[src/rtl/jtdsp16_cendiv.sv]
// Clock-enable divider for the DSP16 core with external-access wait states.
// A fixed wait-state count is followed by an ext_rq/ext_ok handshake, with an optional timeout.
module jtdsp16_cendiv #(
   parameter int DIV   = 2,
   parameter int WAITW = 4,
   parameter int TOUT  = 0,
   parameter int TOUTW = 8
) (
   input  logic             rst,
   input  logic             clk,
   input  logic             cen,
   input  logic [WAITW-1:0] wstates,
   input  logic             ext_rq,
   input  logic             ext_ok,
   output logic             cendiv,
   output logic             cendiv_ph,
   output logic             stall,
   output logic             tout
);

   localparam int CW = (DIV > 2) ? $clog2(DIV) : 1;
   localparam logic [CW-1:0]    CLAST = CW'(DIV - 1);
   localparam logic [CW-1:0]    CHALF = CW'(DIV / 2 - 1);
   localparam logic [TOUTW-1:0] TLAST = (TOUT == 0) ? '0 : TOUTW'(TOUT - 1);
   localparam logic [WAITW-1:0] WONE  = WAITW'(1);

   typedef enum logic [1:0] {ST_IDLE, ST_WAIT, ST_HOLD, ST_ABORT} state_t;

   state_t           r_st;
   logic [CW-1:0]    r_cnt;
   logic [WAITW-1:0] r_wcnt;
   logic [TOUTW-1:0] r_tcnt;
   logic             r_rq_l;

   logic w_rise, w_entry, w_hold, w_adv;

   // In HOLD the stall releases in the same clk as ext_ok, so that cen is not lost
   always_comb begin
      w_rise  = ext_rq & ~r_rq_l;
      w_entry = (r_st == ST_IDLE) & ((ext_rq & ~ext_ok) | (w_rise & (|wstates)));
      w_hold  = w_entry | (r_st == ST_WAIT) | ((r_st == ST_HOLD) & ext_rq & ~ext_ok);
      w_adv   = cen & ~w_hold;
   end

   always_ff @(posedge clk or posedge rst) begin
      if (rst) begin
         r_st      <= ST_IDLE;
         r_cnt     <= '0;
         r_wcnt    <= '0;
         r_tcnt    <= '0;
         r_rq_l    <= 1'b0;
         cendiv    <= 1'b0;
         cendiv_ph <= 1'b0;
         stall     <= 1'b0;
         tout      <= 1'b0;
      end else begin
         r_rq_l    <= ext_rq;
         cendiv    <= w_adv && (r_cnt == CLAST);
         cendiv_ph <= w_adv && (r_cnt == CHALF);
         tout      <= 1'b0;
         if (w_adv) r_cnt <= (r_cnt == CLAST) ? '0 : r_cnt + 1'b1;
         case (r_st)
            ST_IDLE: begin
               if (w_entry) begin
                  stall <= 1'b1;
                  if (|wstates) begin
                     r_st   <= ST_WAIT;
                     r_wcnt <= wstates;
                  end else begin
                     r_st   <= ST_HOLD;
                     r_tcnt <= '0;
                  end
               end
            end
            ST_WAIT: begin
               if (!ext_rq) begin
                  r_st  <= ST_IDLE;
                  stall <= 1'b0;
               end else if (cen) begin
                  r_wcnt <= r_wcnt - 1'b1;
                  if (r_wcnt == WONE) begin
                     if (ext_ok) begin
                        r_st  <= ST_IDLE;
                        stall <= 1'b0;
                     end else begin
                        r_st   <= ST_HOLD;
                        r_tcnt <= '0;
                     end
                  end
               end
            end
            ST_HOLD: begin
               if (ext_ok || !ext_rq) begin
                  r_st  <= ST_IDLE;
                  stall <= 1'b0;
               end else if (cen) begin
                  r_tcnt <= r_tcnt + 1'b1;
                  if (TOUT != 0 && r_tcnt == TLAST) begin
                     r_st  <= ST_ABORT;
                     stall <= 1'b0;
                     tout  <= 1'b1;
                  end
               end
            end
            ST_ABORT: begin
               if (!ext_rq) r_st <= ST_IDLE;
            end
            default: begin
               r_st  <= ST_IDLE;
               stall <= 1'b0;
            end
         endcase
      end
   end

endmodule

[config.mk]
export PLATFORM = asap7
export DESIGN_NAME = jtdsp16_cendiv
export DESIGN_NICKNAME = d
export VERILOG_FILES = /design/src/rtl/jtdsp16_cendiv.sv
export SDC_FILE = /design/constraint.sdc
export NUM_CORES = 1
export LEC_CHECK = 0
export ABC_CLOCK_PERIOD_IN_PS = 210
export BUFFER_PORTS_ARGS = -buffer_cell BUFx4_ASAP7_75t_R
export CORE_MARGIN = 1.5
export CORE_UTILIZATION = 50
export CORNER = TC
export CTS_CLUSTER_SIZE = 14
export DETAILED_ROUTE_END_ITERATION = 8
export GPL_ROUTABILITY_DRIVEN = 0
export PLACE_DENSITY = 0.79
export RECOVER_POWER = 50
export SYNTH_ARGS = -nofsm -noshare
export SYNTH_HDL_FRONTEND = slang
export SYNTH_SLANG_ARGS = --single-unit
export TNS_END_PERCENT = 30
[constraint.sdc]
# times in ps, capacitances in fF
create_clock -name clk -period 210 [get_ports clk]
set_input_delay 10.5 -clock clk [delete_from_list [all_inputs] [get_ports clk]]
set_output_delay 10.5 -clock clk [all_outputs]
set_load 10 [all_outputs]
[asap7_excerpts/config.mk]
# Excerpt of asap7/config.mk
# The design's config.mk overrides what is set with ?=.
export DONT_USE_CELLS          = *x1p*_ASAP7* *xp*_ASAP7*
export DONT_USE_CELLS          += SDF* ICG*
export PLACE_DENSITY ?= 0.60
export MIN_ROUTING_LAYER       ?= M2
export MIN_CLK_ROUTING_LAYER   ?= M4
export MAX_ROUTING_LAYER       ?= M7
[asap7_excerpts/tech.lef]
# Excerpt of asap7/lef/asap7_tech_1x_201209.lef
LAYER M1
  TYPE ROUTING ;
  DIRECTION VERTICAL ;
  PITCH 0.036 ;
  WIDTH 0.018 ;
END M1
LAYER M2
  TYPE ROUTING ;
  DIRECTION HORIZONTAL ;
  WIDTH 0.018 ;
  PITCH 0.045 0.036 ;
END M2
LAYER M3
  TYPE ROUTING ;
  DIRECTION VERTICAL ;
  PITCH 0.036 ;
  WIDTH 0.018 ;
END M3
LAYER M4
  TYPE ROUTING ;
  DIRECTION HORIZONTAL ;
  PITCH 0.048 ;
  WIDTH 0.024 ;
END M4
LAYER M5
  TYPE ROUTING ;
  DIRECTION VERTICAL ;
  PITCH 0.048 ;
  WIDTH 0.024 ;
END M5
LAYER M6
  TYPE ROUTING ;
  DIRECTION HORIZONTAL ;
  PITCH 0.064 ;
  WIDTH 0.032 ;
END M6
LAYER M7
  TYPE ROUTING ;
  DIRECTION VERTICAL ;
  PITCH 0.064 ;
  WIDTH 0.032 ;
  TYPE ROUTING ;
  DIRECTION VERTICAL ;
END M7
# Excerpt of asap7/lef/asap7sc7p5t_28_R_1x_220121a.lef
SITE asap7sc7p5t
  CLASS CORE ;
  SIZE 0.054 BY 0.270 ;
END asap7sc7p5t
[asap7_excerpts/setRC.tcl]
# Excerpt of asap7/setRC.tcl
# Resistance in kohm and capacitance in fF, per um of wire. Final timing uses extracted values instead.
set_layer_rc -layer M2 -resistance 4.62311E-02 -capacitance 1.84542E-01
set_layer_rc -layer M3 -resistance 3.63251E-02 -capacitance 1.53955E-01
set_layer_rc -layer M4 -resistance 2.03083E-02 -capacitance 1.89434E-01
set_layer_rc -layer M5 -resistance 1.93005E-02 -capacitance 1.71593E-01
set_layer_rc -layer M6 -resistance 1.18619E-02 -capacitance 1.76146E-01
set_layer_rc -layer M7 -resistance 1.25311E-02 -capacitance 1.47030E-01
set_wire_rc -signal -resistance 3.23151E-02 -capacitance 1.73323E-01
set_wire_rc -clock -resistance 5.13971E-02 -capacitance 1.44549E-01
[asap7_excerpts/cells.lib]
/* Parts of the Liberty data used for synthesis and timing (excerpt, values as in the source). It
   holds, for a selection of cell families, the type with the most instances after synthesis of the
   first run. Some cells of the worst setup path after layout of the first run are included. Delay
   tables are given for some arcs of that path. Further tables are examples, with their first few
   index points only. All files have the units and conditions of the first. Everything else is left
   out. */
/* asap7/lib/NLDM/asap7sc7p5t_INVBUF_RVT_TT_nldm_220122.lib.gz */
library (asap7sc7p5t_INVBUF_RVT_TT_nldm_211120) {
  delay_model : table_lookup;
  capacitive_load_unit (1,ff);
  leakage_power_unit : "1pW";
  time_unit : "1ps";
  voltage_unit : "1V";
  nom_temperature : 25;
  nom_voltage : 0.7;
  operating_conditions (PVT_0P7V_25C) {
    process : 1;
    temperature : 25;
    voltage : 0.7;
  }
  power_lut_template (power_template_7x7_x1) {
    variable_1 : input_transition_time;
    variable_2 : total_output_net_capacitance;
  }
  cell (INVx1_ASAP7_75t_R) {
    area : 0.04374;
    leakage_power () {
      value : 51.1588;
    }
    pin (Y) {
      direction : output;
      function : "!A";
      max_capacitance : 46.08;
      internal_power () {
        related_pin : "A";
        rise_power (power_template_7x7_x1) {
          index_1 ("5, 10");
          index_2 ("0.72, 1.44");
          values ( \
            "0.121576, 0.124757", \
            "0.116237, 0.119238" \
          );
        }
      }
    }
    pin (A) {
      direction : input;
      capacitance : 0.619928;
      rise_capacitance : 0.619928;
      fall_capacitance : 0.619647;
    }
  }
}
/* asap7/lib/NLDM/asap7sc7p5t_OA_RVT_TT_nldm_211120.lib.gz */
library (asap7sc7p5t_OA_RVT_TT_nldm_211120) {
  cell (OA211x2_ASAP7_75t_R) {
    area : 0.11664;
    leakage_power () {
      value : 158.446;
    }
    pin (Y) {
      direction : output;
      function : "(A1 * B * C) + (A2 * B * C)";
      max_capacitance : 92.16;
    }
    pin (A1) {
      direction : input;
      capacitance : 0.488092;
      rise_capacitance : 0.483123;
      fall_capacitance : 0.488092;
    }
    pin (A2) {
      direction : input;
      capacitance : 0.516908;
      rise_capacitance : 0.516651;
      fall_capacitance : 0.516908;
    }
    pin (B) {
      direction : input;
      capacitance : 0.393812;
      rise_capacitance : 0.393812;
      fall_capacitance : 0.387549;
    }
    pin (C) {
      direction : input;
      capacitance : 0.404454;
      rise_capacitance : 0.404454;
      fall_capacitance : 0.395856;
    }
  }
}
/* asap7/lib/NLDM/asap7sc7p5t_SEQ_RVT_TT_nldm_220123.lib */
library (asap7sc7p5t_SEQ_RVT_TT_nldm_220123) {
  lu_table_template (delay_template_7x7) {
    variable_1 : input_net_transition;
    variable_2 : total_output_net_capacitance;
  }
  power_lut_template (passive_power_template_7x1) {
    variable_1 : input_transition_time;
  }
  cell (DFFASRHQNx1_ASAP7_75t_R) {
    area : 0.37908;
    leakage_power () {
      value : 288.555;
    }
    pin (QN) {
      direction : output;
      function : "IQN";
      max_capacitance : 46.08;
      timing () {
        related_pin : "CLK";
        timing_sense : non_unate;
        timing_type : rising_edge;
        cell_fall (delay_template_7x7) {
          index_1 ("5, 10, 20, 40, 80, 160, 320");
          index_2 ("0.72, 1.44, 2.88, 5.76, 11.52, 23.04, 46.08");
          values ( \
            "52.3163, 58.133, 67.2161, 80.6453, 102.26, 141.037, 216.121", \
            "54.0278, 59.8579, 68.9454, 82.3745, 103.994, 142.767, 217.848", \
            "57.3852, 63.2169, 72.3062, 85.7377, 107.359, 146.133, 221.215", \
            "63.0432, 68.8819, 77.9739, 91.4094, 113.046, 151.79, 226.828", \
            "71.2421, 77.1001, 86.1947, 99.6339, 121.274, 160.028, 235.072", \
            "82.509, 88.3227, 97.4044, 110.844, 132.466, 171.227, 246.26", \
            "97.6352, 103.419, 112.47, 125.896, 147.549, 186.348, 261.403" \
          );
        }
      }
    }
    pin (CLK) {
      direction : input;
      capacitance : 0.462899;
      rise_capacitance : 0.462899;
      fall_capacitance : 0.461096;
      internal_power () {
        when : "(!D * !RESETN * !SETN * !QN)";
        rise_power (passive_power_template_7x1) {
          index_1 ("5, 10, 20");
          values ( \
            "0.267014, 0.264108, 0.259228" \
          );
        }
      }
    }
    pin (D) {
      direction : input;
      capacitance : 0.561679;
      rise_capacitance : 0.561679;
      fall_capacitance : 0.558755;
    }
    pin (RESETN) {
      direction : input;
      capacitance : 0.73979;
      rise_capacitance : 0.73979;
      fall_capacitance : 0.737324;
    }
    pin (SETN) {
      direction : input;
      capacitance : 1.07945;
      rise_capacitance : 1.07724;
      fall_capacitance : 1.07945;
    }
    ff (IQN,IQNN) {
      clear : "!SETN";
      clocked_on : "CLK";
      next_state : "!D";
      preset : "!RESETN";
    }
  }
}
/* asap7/lib/NLDM/asap7sc7p5t_SIMPLE_RVT_TT_nldm_211120.lib.gz */
library (asap7sc7p5t_SIMPLE_RVT_TT_nldm_211120) {
  lu_table_template (delay_template_7x7_x1) {
    variable_1 : input_net_transition;
    variable_2 : total_output_net_capacitance;
  }
  cell (AND3x1_ASAP7_75t_R) {
    area : 0.08748;
    pin (Y) {
      direction : output;
      function : "(A * B * C)";
      max_capacitance : 46.08;
      timing () {
        related_pin : "A";
        timing_sense : positive_unate;
        timing_type : combinational;
        cell_fall (delay_template_7x7_x1) {
          index_1 ("5, 10, 20, 40, 80, 160, 320");
          index_2 ("0.72, 1.44, 2.88, 5.76, 11.52, 23.04, 46.08");
          values ( \
            "13.8112, 16.4635, 21.3228, 30.7402, 49.4313, 86.7502, 161.356", \
            "15.6351, 18.288, 23.1611, 32.5894, 51.2921, 88.6078, 163.219", \
            "18.9512, 21.6271, 26.5199, 35.9318, 54.6413, 91.9571, 166.57", \
            "23.537, 26.3348, 31.3535, 40.8428, 59.5461, 96.8448, 171.485", \
            "29.7724, 32.7589, 37.8929, 47.4787, 66.1869, 103.551, 178.252", \
            "37.9195, 41.2183, 46.6015, 56.2347, 74.942, 112.38, 187.077", \
            "48.4817, 52.2812, 58.1497, 68.1006, 86.8403, 124.176, 199.018" \
          );
        }
      }
    }
    pin (A) {
      direction : input;
      capacitance : 0.589755;
      rise_capacitance : 0.589102;
      fall_capacitance : 0.589755;
    }
    pin (B) {
      direction : input;
      capacitance : 0.553015;
      rise_capacitance : 0.553015;
      fall_capacitance : 0.541101;
    }
    pin (C) {
      direction : input;
      capacitance : 0.55229;
      rise_capacitance : 0.55229;
      fall_capacitance : 0.539277;
    }
  }
  cell (NOR2x1_ASAP7_75t_R) {
    area : 0.08748;
    pin (Y) {
      direction : output;
      function : "(!A * !B)";
      max_capacitance : 46.08;
      timing () {
        related_pin : "B";
        timing_sense : negative_unate;
        timing_type : combinational;
        cell_rise (delay_template_7x7_x1) {
          index_1 ("5, 10, 20, 40, 80, 160, 320");
          index_2 ("0.72, 1.44, 2.88, 5.76, 11.52, 23.04, 46.08");
          values ( \
            "8.21993, 11.1629, 16.8677, 28.0452, 50.4656, 95.2178, 184.709", \
            "9.71345, 12.7294, 18.3724, 29.6078, 52.0548, 96.8005, 186.4", \
            "12.2779, 15.8252, 21.623, 32.8967, 55.2697, 99.886, 189.438", \
            "15.6756, 20.4139, 27.8606, 39.4473, 61.8779, 106.531, 195.971", \
            "19.9003, 26.358, 36.3008, 51.8688, 75.5422, 120.47, 208.914", \
            "25.2662, 33.8815, 47.4124, 68.0857, 99.8104, 147.629, 237.408", \
            "31.9081, 43.0836, 61.2083, 89.1961, 132.093, 195.567, 292.277" \
          );
        }
      }
    }
    pin (A) {
      direction : input;
      capacitance : 1.00136;
      rise_capacitance : 0.963743;
      fall_capacitance : 1.00136;
    }
    pin (B) {
      direction : input;
      capacitance : 1.01718;
      rise_capacitance : 1.01718;
      fall_capacitance : 1.01471;
    }
  }
}
**Cells and area after synthesis of the first run, for the excerpt's cell types**

Instances and area:

| cell | number | area (um^2) |
|---|---|---|
| INVx1 | 16 | 0.700 |
| DFFASRHQNx1 | 11 | 4.170 |
| OA211x2 | 5 | 0.583 |
| AND3x1 | 5 | 0.437 |
| NOR2x1 | 3 | 0.262 |
| other types (22) | 43 | 4.622 |
| total | 83 | 10.775 |

**Slew, load and delay along the final worst setup path of the first run**

Loads are pin plus wire capacitance. Wire resistance can move a delay away from a plain table lookup.

- Path kind: reg-to-reg
- Launch clock arrival: 40.1 ps

Arc by arc:

| cell | timing arc | edges | input wire delay (ps) | input slew (ps) | fanout | load capacitance (fF) | arc delay (ps) |
|---|---|---|---|---|---|---|---|
| DFFASRHQNx1 | CLK -> QN | rise -> fall | 0.0 | 21.2 | 4 | 4.86 | 81.7 |
| BUFx3 | A -> Y | fall -> fall | 0.2 | 53.5 | 5 | 4.85 | 36.1 |
| AND3x1 | A -> Y | fall -> fall | 0.3 | 17.5 | 1 | 0.70 | 18.0 |
| OR4x1 | A -> Y | fall -> fall | 0.1 | 8.6 | 3 | 3.01 | 43.3 |
| BUFx3 | A -> Y | fall -> fall | 0.3 | 30.4 | 1 | 1.19 | 24.8 |
| NOR2x1 | B -> Y | fall -> rise | 0.1 | 8.1 | 1 | 0.68 | 9.0 |

- Arrival time: 254.1 ps
- Required time: 235.6 ps
- Setup slack: -18.6 ps

==> results of run 1 <==
[logic make-up after synthesis]
group,Yosys count,share of synthesized area
flip-flops,11,0.387
buffers and inverters,21,0.106
AND/OR/NAND/NOR,24,0.214
AO/OA/AOI/OAI,24,0.271
other,2,0.00812
XOR/XNOR,1,0.0149
[synth_stat cells, drive strengths merged, types with 3 or more instances]
library cell,number
BUF,5
AND3,5
NOR2,3
DFFASRHQN,11
OAI21,3
OA22,4
OR3,3
OA21,4
INV,16
OA211,5
OR4,4
NAND2,3
[area by class of cell]
cell class	instances	area (sq um)	area share
clock buffer	4	0.292	0.0187
inverter	16	0.714	0.0458
multi-input combinational	49	5.55	0.356
tie	12	0.525	0.0336
timing repair buffer	35	3.41	0.219
sequential	11	4.17	0.267
tap	32	0.933	0.0598
[worst max-delay path, delay by kind of cell, from the launching register on]
family | cells | cell delay, ps
flops | 1 | 82
simple gates | 3 | 70
buf+inv | 2 | 61
[power by group through the flow]
| stage | combinational, mW | clock, mW | sequential (mW) |
|---|---|---|---|
| 6_report | 0.182 | 0.0410 | 0.104 |
| 5_1_grt | 0.187 | 0.0436 | 0.106 |
| 4_1_cts | 0.174 | 0.0404 | 0.104 |
| 3_5_place_dp | 0.168 | 0 | 0.106 |
| 3_3_place_gp | 0.165 | 0 | 0.105 |
| 2_1_floorplan | 0.123 | 0 | 0.104 |
[worst paths after layout]
| kind | start | to | slack (ps) | cells past startpoint |
|---|---|---|---|---|
| setup / recovery | r_st[0]$_DFFE_PP0P_ | cendiv_ph$_DFF_PP0_ | -19 | 5 |
| hold / removal | rst | r_wcnt[3]$_DFFE_PP0P_ | 10 | 3 |
| setup reg to reg | r_st[0]$_DFFE_PP0P_ | cendiv_ph$_DFF_PP0_ | -19 | 5 |
| hold reg to reg | r_cnt$_DFFE_PP0P_ | cendiv$_DFF_PP0_ | 57 | 1 |
| max in group asynchronous | rst | stall$_DFFE_PP0P_ | 176 | 3 |
| min in group clk | ext_rq | r_rq_l$_DFF_PP0_ | 18 | 3 |
[sequential cells by signal, summed over array words and instances (netlist names)]
signal,cells
r_rq_l,1
r_wcnt,4
r_cnt,1
cendiv,1
r_st,2
stall,1
cendiv_ph,1
[per-stage QoR]
stage	instance area, sq um	setup slack, ps	hold slack [ps]
floorplan	11.4	-10.4	0.124
global placement	14.5	-16.5	30.3
detailed placement	14.5	-21.5	31.0
CTS	15.3	-18.0	1.20
global route	15.6	-23.2	11.8
finish	15.6	-18.6	10.4
[what timing repair did]
action	CTS	global route
setup buffers	3	1
hold buffers	2	1
pin swaps	1	3
setup endpoints to repair	8	9
endpoints found under the hold margin	12	1
gates resized for setup	3	4
[per-layer routing]
layer	global-route usage	vias up	wire length (um)
M1	-	367	-
M2	0.0969	509	74
M3	0.119	81	132
M4	0.0169	14	22
M5	0.0187	0	12
M6	0	0	0
M7	0	-	0
==> flow_summary.yaml, run 1 <==
finish:
  final_cell_mix: "BUFx3, INVx1, DFFASRHQNx1, TIEHIx1, BUFx4"
  final_common_cell: "BUFx3"
  fillCellCount: 99
  final_nets: 137
  drive_gt1_frac: 0.480
  final_core_util: 0.787
  syn_to_final_growth_pct: 44.8
  layout.cells.non_filler: 159
  diodes: 0
setup_path:
  cp-start-kind: "flop"
  arrival_ps: 254
  cp-end-kind: "flop"
  cp_cell_sequence: "BUFx3 > AND3x1 > OR4x1 > BUFx3 > NOR2x1"
  crit_top_cell: "BUFx3"
  slowest_delay_ps: 82
  worst_path_max_delay_cell: "DFFASRHQNx1"
  worstPathRequired_ps: 236
  path_class: "reg -> reg"
  cp_max_fo: 5
clock_tree:
  clk_path_buf_depth: 2
  cts_tree: "done"
  numCtsBuffers: 3
  cts.clk_slew.worst_paths_ps: 23
  clk_latency_ps: 41
  htree_levels: 1
  clock-sinks: 11
  clock-root-buffer: "BUFx2"
yosys:
  avgSynthCellArea_sq_um: 0.130
  syn_inst: 83
  ys_warn_count: 1
  ys_types: 27
  synth_largest_area_cell: "DFFASRHQNx1"
  yosysTopAreaCellShare: 0.387
  synth_ff_type: "DFFASRHQNx1"
  netlist_area_sq_um: 10.8
  synth_seq_cells: 11
  async_flop_share: 1.00
  synth.area.top_cells: "DFFASRHQNx1, INVx1, OA22x2"
  seq_area_frac_synth: 0.387
routing:
  firstDrtPassIters: 2
  drc: 0
  totalWireLength_um: 242
  ant_nets: 0
  wl_per_cell_um: 1.52
  dr_total_vias: 971
  initialDrtViolationCount: 48
  vias_per_cell: 6.11
floorplan:
  die_h_um: 7.64
  start_util: 0.543
  fp.dieArea_sq_um: 58.4
  num_rows: 16
  pin_count: 13
  coreArea_sq_um: 19.8
  die_w_um: 7.64
timing:
  setup_slack_ps: -18.6
  fin_tns_setup_ps: -114
  tightest_slew_ps: 92.2
  period_needed_ps: 229
  setup_viol: 8
  finalCritPeriodShare: 1.09
  timing.fmax_ghz: 4.37
  slew-limit-headroom: 0.712
  skew_ps: 2.89
  rsz0062_at_grt: "true"
  final-max-slew-violation-count: 0
  final-hold-violation-count: 0
global_routing:
  grt_max_degree: 12
  gr-total-overflow: 0
  grt_pass1_wl_um: 396
  track_usage: 0.0522
  grt_pass1_vias: 912
power_and_ir_drop:
  p_total_uw: 328
  vdd_drop_max_uv: 7340
  pwr_density_cell_mw_per_mm2: 21000
  swShare: 0.387
  p_int_uw: 201
  pwr-share-comb: 0.556
  power_frac_seq: 0.319
  power.switching_uw: 127
  pwr-share-clk: 0.125
  total_leakage_power_nw: 12.1
outcome:
  outcome: "finished with violations"
  violations: "setup timing"
flow_run:
  max_cap_viol_count: 0
placed_design:
  hpwlAfterDp_um: 191
  placed_cells: 148
  port_buffers: 11
worst_hold_path:
  hold_class: "in -> async"
Power figures use the tool's default switching activity.
==> run 2: changes to the inputs <==
--- a/config.mk
+++ b/config.mk
@@ -20,2 +20 @@
 export SYNTH_SLANG_ARGS = --single-unit
-export TNS_END_PERCENT = 30
==> constraint.sdc (replaced) <==
# times in ps, capacitances in fF
create_clock -name clk -period 210 [get_ports clk]
set_input_delay 52.5 -clock clk [delete_from_list [all_inputs] [get_ports clk]]
set_output_delay 52.5 -clock clk [all_outputs]
set_load 10 [all_outputs]
==> flow_summary.yaml, run 2 (synthesis results as in run 1) <==
outcome:
  outcome: "finished with violations"
  violations: "setup timing"
finish:
  fillCellCount: 99
  final_core_util: 0.803
  multiInputGateArea_sq_um: 5.66
  drive_gt1_frac: 0.477
  largest_register_ffs: 4
  final_cell_area_sq_um: 15.9
  diodes: 0
  final_common_cell: "BUFx3"
  reg_top3: "r_wcnt x4, r_st x2"
  syn_to_final_growth_pct: 47.8
  regArea_sq_um: 4.17
  final_nets: 138
  final_cell_mix: "BUFx3, INVx1, DFFASRHQNx1, TIEHIx1, BUFx4"
  regMostFlops: "r_wcnt"
setup_path:
  cp_max_fo: 5
  worstPathRequired_ps: 235
  cp_cell_sequence: "INVx2 > AND4x2 > OA211x2 > OA22x2"
  worst_path_max_delay_cell: "DFFASRHQNx1"
  worst-path-buf-inv: 1
  cp-end-kind: "flop"
  crit_family: "flip-flops"
  arrival_ps: 248
  cp-start-kind: "flop"
  path_class: "reg -> reg"
  slowest_delay_ps: 81
timing:
  tightest_slew_ps: 90.6
  final-hold-violation-count: 0
  skew_ps: 2.86
  setup_viol: 8
  period_needed_ps: 223
  final-max-slew-violation-count: 0
  timing.fmax_ghz: 4.47
  whs_ps: 19.8
  finalCritPeriodShare: 1.06
  setup_slack_ps: -13.5
  fin_tns_setup_ps: -97.5
  rsz0062_at_grt: "true"
  slew-limit-headroom: 0.717
floorplan:
  die_h_um: 7.64
  coreArea_sq_um: 19.8
  fp.dieArea_sq_um: 58.4
  pin_count: 13
  num_rows: 16
  start_util: 0.543
  die_w_um: 7.64
power_and_ir_drop:
  vdd_drop_max_uv: 8600
  power_frac_seq: 0.307
  power.switching_uw: 132
  total_leakage_power_nw: 12.3
  pwr-share-clk: 0.163
  pwr_density_cell_mw_per_mm2: 21900
  p_int_uw: 217
  swShare: 0.378
  pwr-share-comb: 0.530
clock_tree:
  htree_levels: 1
  cts_tree: "done"
  numCtsBuffers: 3
  clock-root-buffer: "BUFx2"
  clk_latency_ps: 41
  cts.clk_slew.worst_paths_ps: 22
  clock-sinks: 11
  hold_buffers: 0
  clk_path_buf_depth: 2
routing:
  totalWireLength_um: 260
  drc: 0
  m3_wirelength_um: 131
  initialDrtViolationCount: 21
  vias_per_cell: 6.25
  firstDrtPassIters: 2
  wl_m4_um: 28
  dr_total_vias: 1000
  ant_nets: 0
  wl_m2_um: 84
  wl_per_cell_um: 1.63
global_routing:
  grt_pass1_wl_um: 424
  grt_max_degree: 12
  grt_pass1_vias: 947
  gr-total-overflow: 0
  track_usage: 0.0564
placed_design:
  dpl-instance-area_sq_um: 14.7
  hpwlAfterDp_um: 191
  port_buffers: 11
flow_run:
  max_cap_viol_count: 0
worst_hold_path:
  hold_class: "in -> reg"
[run 2: through the flow]
stage / setup WS (ps) / std cells / power, mW
after floorplan: -24.0 / 93 / 0.223
after global placement: -47.0 / 150 / 0.265
after detailed placement: -49.6 / 150 / 0.267
after CTS: -9.47 / 160 / 0.342
after global routing: -18.0 / 160 / 0.360
final: -13.5 / 160 / 0.349
[run 2: per-layer routing]
metal | share of wire | track usage
M4 | 0.11 | 0.0176
M6 | 0 | 0
M3 | 0.50 | 0.117
M2 | 0.32 | 0.112
M5 | 0.062 | 0.0280
M7 | 0 | 0
[run 2: what timing repair did]
action	CTS	global route
gates resized for setup	5	2
pin swaps	3	0
endpoints found under the setup margin	8	10
setup buffers	6	0
[run 2: cell type report]
cell class,count,share of cell area
clock buffer,4,0.0266
inverter,16,0.0449
multi-input combinational,49,0.355
sequential,11,0.262
tap,32,0.0586
tie,12,0.0330
timing repair buffer,36,0.220
[run 2: path summary, 6_finish.rpt]
kind                                          start                    end  slack [ps]  cells after the start
worst min-delay path                         ext_rq       r_rq_l$_DFF_PP0_          20                      1
worst min register to register    r_cnt$_DFFE_PP0P_       cendiv$_DFF_PP0_          60                      1
max in group asynchronous                       rst    r_st[1]$_DFFE_PP0P_         153                      2
worst max register to register  r_st[0]$_DFFE_PP0P_  r_wcnt[0]$_DFFE_PP0P_         -13                      4
min in group asynchronous                       rst  r_wcnt[1]$_DFFE_PP0P_          35                      2
worst max-delay path            r_st[0]$_DFFE_PP0P_  r_wcnt[0]$_DFFE_PP0P_         -13                      4
[run 2: power groups by stage]
stage	clock (mW)	combinational [mW]	sequential, mW
detailed placement	0	0.160	0.107
global route	0.0602	0.191	0.108
floorplan	0	0.120	0.103
global placement	0	0.158	0.107
finish	0.0568	0.185	0.107
CTS	0.0570	0.181	0.104
